--- src/rtl/pipe_pkg.sv ---
// Shared types for the inter-stage pipeline registers of the 5-stage core:
// slot control encoding and one packed payload struct per stage boundary.
package pipe_pkg;

  typedef enum logic [1:0] {
    SLOT_HOLD,
    SLOT_LOAD,
    SLOT_DROP,
    SLOT_CLEAR
  } slot_op_e;

  typedef struct packed {
    logic [31:0] instro;
    logic [31:0] pcAddrOuto;
    logic [31:0] npco;
  } ifid_t;

  typedef struct packed {
    logic [31:0] rdat1o;
    logic [31:0] rdat2o;
    logic [31:0] immo;
    logic [3:0]  aluopo;
    logic        alusrco;
    logic        dWENo;
    logic        dRENo;
    logic        WENo;
    logic [4:0]  wselo;
    logic [1:0]  reg_wro;
    logic [1:0]  write_sigo;
    logic        halto;
    logic        beqo;
    logic        bneo;
    logic        jsigo;
    logic        jrsigo;
    logic [31:0] pcAddrOuto;
    logic [25:0] jaddro;
  } idex_t;

  typedef struct packed {
    logic [31:0] outputo;
    logic        zeroo;
    logic [31:0] wdato;
    logic        dWENo;
    logic        dRENo;
    logic        WENo;
    logic [4:0]  wselo;
    logic [1:0]  reg_wro;
    logic [1:0]  write_sigo;
    logic        halto;
    logic [31:0] brvalo;
    logic        beqo;
    logic        bneo;
    logic        jsigo;
    logic        jrsigo;
    logic [31:0] pcAddrOuto;
    logic [31:0] laddro;
  } exmem_t;

  typedef struct packed {
    logic [31:0] outputo;
    logic [31:0] dloado;
    logic        WENo;
    logic [4:0]  wselo;
    logic [1:0]  reg_wro;
    logic        halto;
    logic [31:0] pcAddrOuto;
    logic [31:0] laddro;
  } memwb_t;

  localparam int IFID_W  = $bits(ifid_t);
  localparam int IDEX_W  = $bits(idex_t);
  localparam int EXMEM_W = $bits(exmem_t);
  localparam int MEMWB_W = $bits(memwb_t);

endpackage

--- src/rtl/pipe_slot.sv ---
// One payload slot: a WIDTH-bit data register plus its valid bit, driven by
// a single hold/load/drop/clear command from the owning stage.
module pipe_slot
  import pipe_pkg::*;
#(
  parameter int WIDTH      = 64,
  parameter int CLEAR_DATA = 1
) (
  input  logic             clk_i,
  input  logic             rst_i,
  input  slot_op_e         op_i,
  input  logic [WIDTH-1:0] data_i,
  output logic             valid_o,
  output logic [WIDTH-1:0] data_o
);

  logic             valid_q, valid_d;
  logic [WIDTH-1:0] data_q, data_d;

  // A drop only retires the entry; the stale payload stays until overwritten.
  always_comb begin
    valid_d = valid_q;
    data_d  = data_q;
    unique case (op_i)
      SLOT_LOAD: begin
        valid_d = 1'b1;
        data_d  = data_i;
      end
      SLOT_DROP: begin
        valid_d = 1'b0;
      end
      SLOT_CLEAR: begin
        valid_d = 1'b0;
        if (CLEAR_DATA != 0) data_d = '0;
      end
      default: begin
        valid_d = valid_q;
        data_d  = data_q;
      end
    endcase
  end

  always_ff @(posedge clk_i) begin
    if (rst_i) begin
      valid_q <= 1'b0;
      if (CLEAR_DATA != 0) data_q <= '0;
    end else begin
      valid_q <= valid_d;
      data_q  <= data_d;
    end
  end

  assign valid_o = valid_q;
  assign data_o  = data_q;

endmodule

--- src/rtl/pipe_stage_reg.sv ---
// Generic valid/ready pipeline register between two core stages, with an
// optional skid slot that breaks the ready path, flush, freeze and stall counter.
module pipe_stage_reg
  import pipe_pkg::*;
#(
  parameter int WIDTH      = 64,
  parameter int SKID       = 1,
  parameter int CLEAR_DATA = 1,
  parameter int CNT_W      = 16
) (
  input  logic             CLK,
  input  logic             RST,
  input  logic             flush,
  input  logic             en,
  input  logic             in_valid,
  output logic             in_ready,
  input  logic [WIDTH-1:0] in_data,
  output logic             out_valid,
  input  logic             out_ready,
  output logic [WIDTH-1:0] out_data,
  output logic [CNT_W-1:0] stall_cnt
);

  logic             mainValid, skidValid;
  logic [WIDTH-1:0] mainData, skidData, mainLoadData;
  slot_op_e         mainOp, skidOp;
  logic             inFire, outFire;
  logic [CNT_W-1:0] stallCnt_q, stallCnt_d;

  // With a skid slot, in_ready depends on registered state only.
  assign in_ready  = en & ((SKID != 0) ? !skidValid : (!mainValid | out_ready));
  assign out_valid = en & mainValid;
  assign out_data  = mainData;
  assign stall_cnt = stallCnt_q;

  assign inFire  = in_valid & in_ready;
  assign outFire = out_valid & out_ready;

  always_comb begin
    mainOp       = SLOT_HOLD;
    skidOp       = SLOT_HOLD;
    mainLoadData = in_data;
    if (flush) begin
      mainOp = SLOT_CLEAR;
      skidOp = SLOT_CLEAR;
    end else if (en) begin
      if (SKID == 0) begin
        if (inFire)       mainOp = SLOT_LOAD;
        else if (outFire) mainOp = SLOT_DROP;
      end else if (!mainValid) begin
        if (inFire) mainOp = SLOT_LOAD;
      end else if (outFire) begin
        // Skid entry is older than anything upstream, so it moves up first.
        if (skidValid) begin
          mainOp       = SLOT_LOAD;
          mainLoadData = skidData;
          skidOp       = SLOT_DROP;
        end else if (inFire) begin
          mainOp = SLOT_LOAD;
        end else begin
          mainOp = SLOT_DROP;
        end
      end else if (inFire) begin
        skidOp = SLOT_LOAD;
      end
    end
  end

  pipe_slot #(
    .WIDTH      (WIDTH),
    .CLEAR_DATA (CLEAR_DATA)
  ) u_main (
    .clk_i   (CLK),
    .rst_i   (RST),
    .op_i    (mainOp),
    .data_i  (mainLoadData),
    .valid_o (mainValid),
    .data_o  (mainData)
  );

  generate
    if (SKID != 0) begin : g_skid
      pipe_slot #(
        .WIDTH      (WIDTH),
        .CLEAR_DATA (CLEAR_DATA)
      ) u_skid (
        .clk_i   (CLK),
        .rst_i   (RST),
        .op_i    (skidOp),
        .data_i  (in_data),
        .valid_o (skidValid),
        .data_o  (skidData)
      );
    end else begin : g_noskid
      logic unusedSkidOp;
      assign unusedSkidOp = ^skidOp;
      assign skidValid    = 1'b0;
      assign skidData     = '0;
    end
  endgenerate

  // Counts cycles the stage holds a payload the consumer refuses; never wraps.
  always_comb begin
    stallCnt_d = stallCnt_q;
    if (en && mainValid && !out_ready && !flush && (stallCnt_q != {CNT_W{1'b1}}))
      stallCnt_d = stallCnt_q + CNT_W'(1);
  end

  always_ff @(posedge CLK) begin
    if (RST) stallCnt_q <= '0;
    else     stallCnt_q <= stallCnt_d;
  end

endmodule

--- config.mk ---
export PLATFORM = asap7
export DESIGN_NAME = pipe_stage_reg
export DESIGN_NICKNAME = d
export VERILOG_FILES = /design/src/rtl/pipe_pkg.sv /design/src/rtl/pipe_slot.sv /design/src/rtl/pipe_stage_reg.sv
export SDC_FILE = /design/constraint.sdc
export NUM_CORES = 1
export LEC_CHECK = 0
export BUFFER_PORTS_ARGS = -buffer_cell BUFx2_ASAP7_75t_R
export CORE_MARGIN = 2.5
export CORE_UTILIZATION = 50
export CORNER = BC
export DETAILED_ROUTE_END_ITERATION = 8
export GPL_TIMING_DRIVEN = 0
export MAX_ROUTING_LAYER = M5
export PLACE_DENSITY = 0.77
export SLEW_MARGIN = 20
export SYNTH_ARGS = -nofsm -noshare
export SYNTH_HDL_FRONTEND = slang
export SYNTH_SLANG_ARGS = --single-unit
--- constraint.sdc ---
# times in ps, capacitances in fF
create_clock -name CLK -period 310 [get_ports CLK]
set_input_delay 46.5 -clock CLK [delete_from_list [all_inputs] [get_ports CLK]]
set_output_delay 46.5 -clock CLK [all_outputs]
set_load 1 [all_outputs]
==> reports/summary.txt <==
Status: finished clean
Critical path type: reg2reg
CP peak stage delay: 51 ps
Crit. End Element: register
Via density: 7.24
First-pass GRT wire length: 4020 µm
Max IR drop VDD: 0.00474 V
Die ar.: 381 µm²
Postcts setup bufs: 0
RSZ-0062 raised after global routing: no
WL final: 2590 µm
Slew @ Worst Pin: 63.5 ps
Critical path buffers and inverters: 3
Vias: 8,080
Routed len/inst: 2.32 µm
Clock-pin slew on the worst setup and hold paths: 14 ps
Fin nets: 1,070
Drt drc: 0
Vert. Die Dim: 19.5 µm
Num CTS Buffers: 17
Crit path required time: 357 ps
I/O pins: 152
Setup violators final: 0
CTS Hold Buffers Added: 0
Cell breakdown of the critical path: INVx1 -> AND4x1 -> BUFx3 -> NAND2x1 -> BUFx2 -> OA211x2 -> AOI211x1
Hold Crit Endpoint: g_skid.u_skid.data_o[45]
Aggregate global-route resource usage: 10.5%
H-tree depth: 4
Startpoint Class: register
Maximum fanout along the worst path: 10
DR WL M3: 1140 µm
Post-CTS sizing: 0
Final Core Density: 60.2%
Bufs on Longest Clock Path: 2
Largest net degree at the start of global routing: 17
CTS sink count: 146
Flop and latch count out of synthesis: 146
Total gr overflow: 0
Initial Util: 51.0%
GP Congestion: 0.612
Vias in the first global route: 7,518
Mapped cell area: 106 µm²
Synth warn: 1
Max_cap viols: 0
Fillers: 1,113
Power Dens Cells: 13,500 mW/mm²
R2r setup slk: 72 ps
DRT antenna net count: 0
HP Start: in_data[45]
Post-synthesis cell type count: 26
Setup_tns: 0 ps
Inserted Diodes: 0
Row cnt: 53
Slew Limit Fails: 0
Clk_skew: 3.71 ps
Syn nets: 902
TritonCTS clock tree: built
DRT iter0 DRCs: 188
FF-to-FF End: u_main.data_o[56]
Final Cycle Share: 76.6%
Fraction of layout cells with a size suffix above 1: 34.5%
Commonest non-fill, non-tap cell in the layout: BUFx2
Min-delay worst type: in2reg
Router iterations before antenna repair: 4
Worst R2R Path Depth: 7
Per-instance average area after synthesis: 0.127 µm²
Detailed Place HPWL: 1930 µm
Layout area overhead: 18.1%
Hold path cells: 4
Most frequent cells in the layout: BUFx2, OR3x1, INVx1
Critical path's top delay family: buffers and inverters
WP data arrival: 285 ps
Critical path's slowest cell: DFFHQNx1
Clock Latency Late Sink: 62 ps
Core Box Area: 207 µm²
Slew headroom: 80.2%
Crit path depth: 7
WL M2: 985 µm
Worst r2r src: u_main.valid_o
Fmax: 4.21 GHz
IO Port Bufs: 149
Worst Hold Slack: 7.49 ps
Die W: 19.5 µm
Lkg Pwr: 69.6 nW
Post-Synthesis Cells: 832
Routed length on M4: 342 µm
Post-synthesis sequential area ratio: 40.3%
CTS Root Cell: BUFx4
Fin. Hold Viols: 0
Minimum clock period: 238 ps
-- registers in the layout (all words and copies together) (netlist names) --
signal and flops:
g_skid.u_skid.valid_o 1, u_main.data_o 64, g_skid.u_skid.data_o 64, u_main.valid_o 1
stall_cnt 16
-- logic make-up after synthesis --
logic type	Yosys count	synth area share, %
flip-flops	146	40.3
AO/OA/AOI/OAI	219	27.7
XOR/XNOR	2	0.304
buffers and inverters	233	12.0
AND/OR/NAND/NOR	232	19.7
-- worst max path at each step --
stage / from / endpoint / slack [ps]
after floorplan: stall_cnt[1] / stall_cnt[15] / 102
after global placement: u_main.valid_o / u_main.data_o[48] / 79
after detailed placement: u_main.valid_o / u_main.data_o[48] / 78
after CTS: u_main.valid_o / u_main.data_o[56] / 73
after global routing: u_main.valid_o / u_main.data_o[59] / 64
final: u_main.valid_o / u_main.data_o[56] / 72
-- tightest hold or removal path, delay by kind of cell --
kind	cells	cell delay (ps)
AO/OA/AOI/OAI	1	7
buffers and inverters	2	17
AND/OR/NAND/NOR	1	12
-- area by class of cell --
type | instances | area (µm²) | share of cell area [%]
buffer | 80 | 5.93 | 4.76
clock buffer | 23 | 4.65 | 3.73
clock inverter | 6 | 0.525 | 0.421
inverter | 153 | 6.69 | 5.37
multi-input combinational | 453 | 50.4 | 40.4
sequential | 146 | 42.6 | 34.1
tap | 106 | 3.09 | 2.48
timing repair buffer | 149 | 10.9 | 8.71
-- per-stage QoR --
step / power [mW] / setup WS, ps / area (µm²) / std cells
4_1_cts: 1.69 / 73.3 / 125 / 1116
6_report: 1.68 / 72.5 / 125 / 1116
5_1_grt: 1.72 / 63.6 / 125 / 1116
2_1_floorplan: 0.918 / 102 / 106 / 832
3_5_place_dp: 0.986 / 78.2 / 120 / 1087
3_3_place_gp: 0.986 / 79.3 / 120 / 1087
-- where the power goes --
part / total [mW] / leakage [nW] / switching (mW) / internal (mW)
combinational: 0.208 / 40.9 / 0.110 / 0.0985
clock: 0.719 / 4.83 / 0.287 / 0.432
sequential: 0.755 / 23.9 / 0.0158 / 0.739
total: 1.68 / 69.6 / 0.413 / 1.27
-- synthesized netlist by cell type, drive strengths merged --
library cell	n	area share, %
OR5	5	0.55
AND4	2	0.19
NOR2	2	0.17
AOI211	67	11
BUF	80	5.6
OA21	4	0.39
AND2	5	0.41
AO21	4	0.33
NAND2	4	0.33
AOI21	70	7.7
DFFHQN	146	40
NOR3	1	0.15
OA211	70	7.7
OAI21	4	0.44
OR2	4	0.36
XNOR2	2	0.30
INV	153	6.3
AND3	5	0.43
OR3	201	17
OR4	3	0.30
-- layer usage --
metal  track usage [%]  up-vias  part of all wire, %
M7                   -        -                    0
M6                   -        0                    0
M5                2.95        0                  5.0
M4                4.28      105                   13
M3                14.6      521                   44
M2                17.8     4259                   38
M1                   -     3195                    -
(Power assumes the default switching activity.)
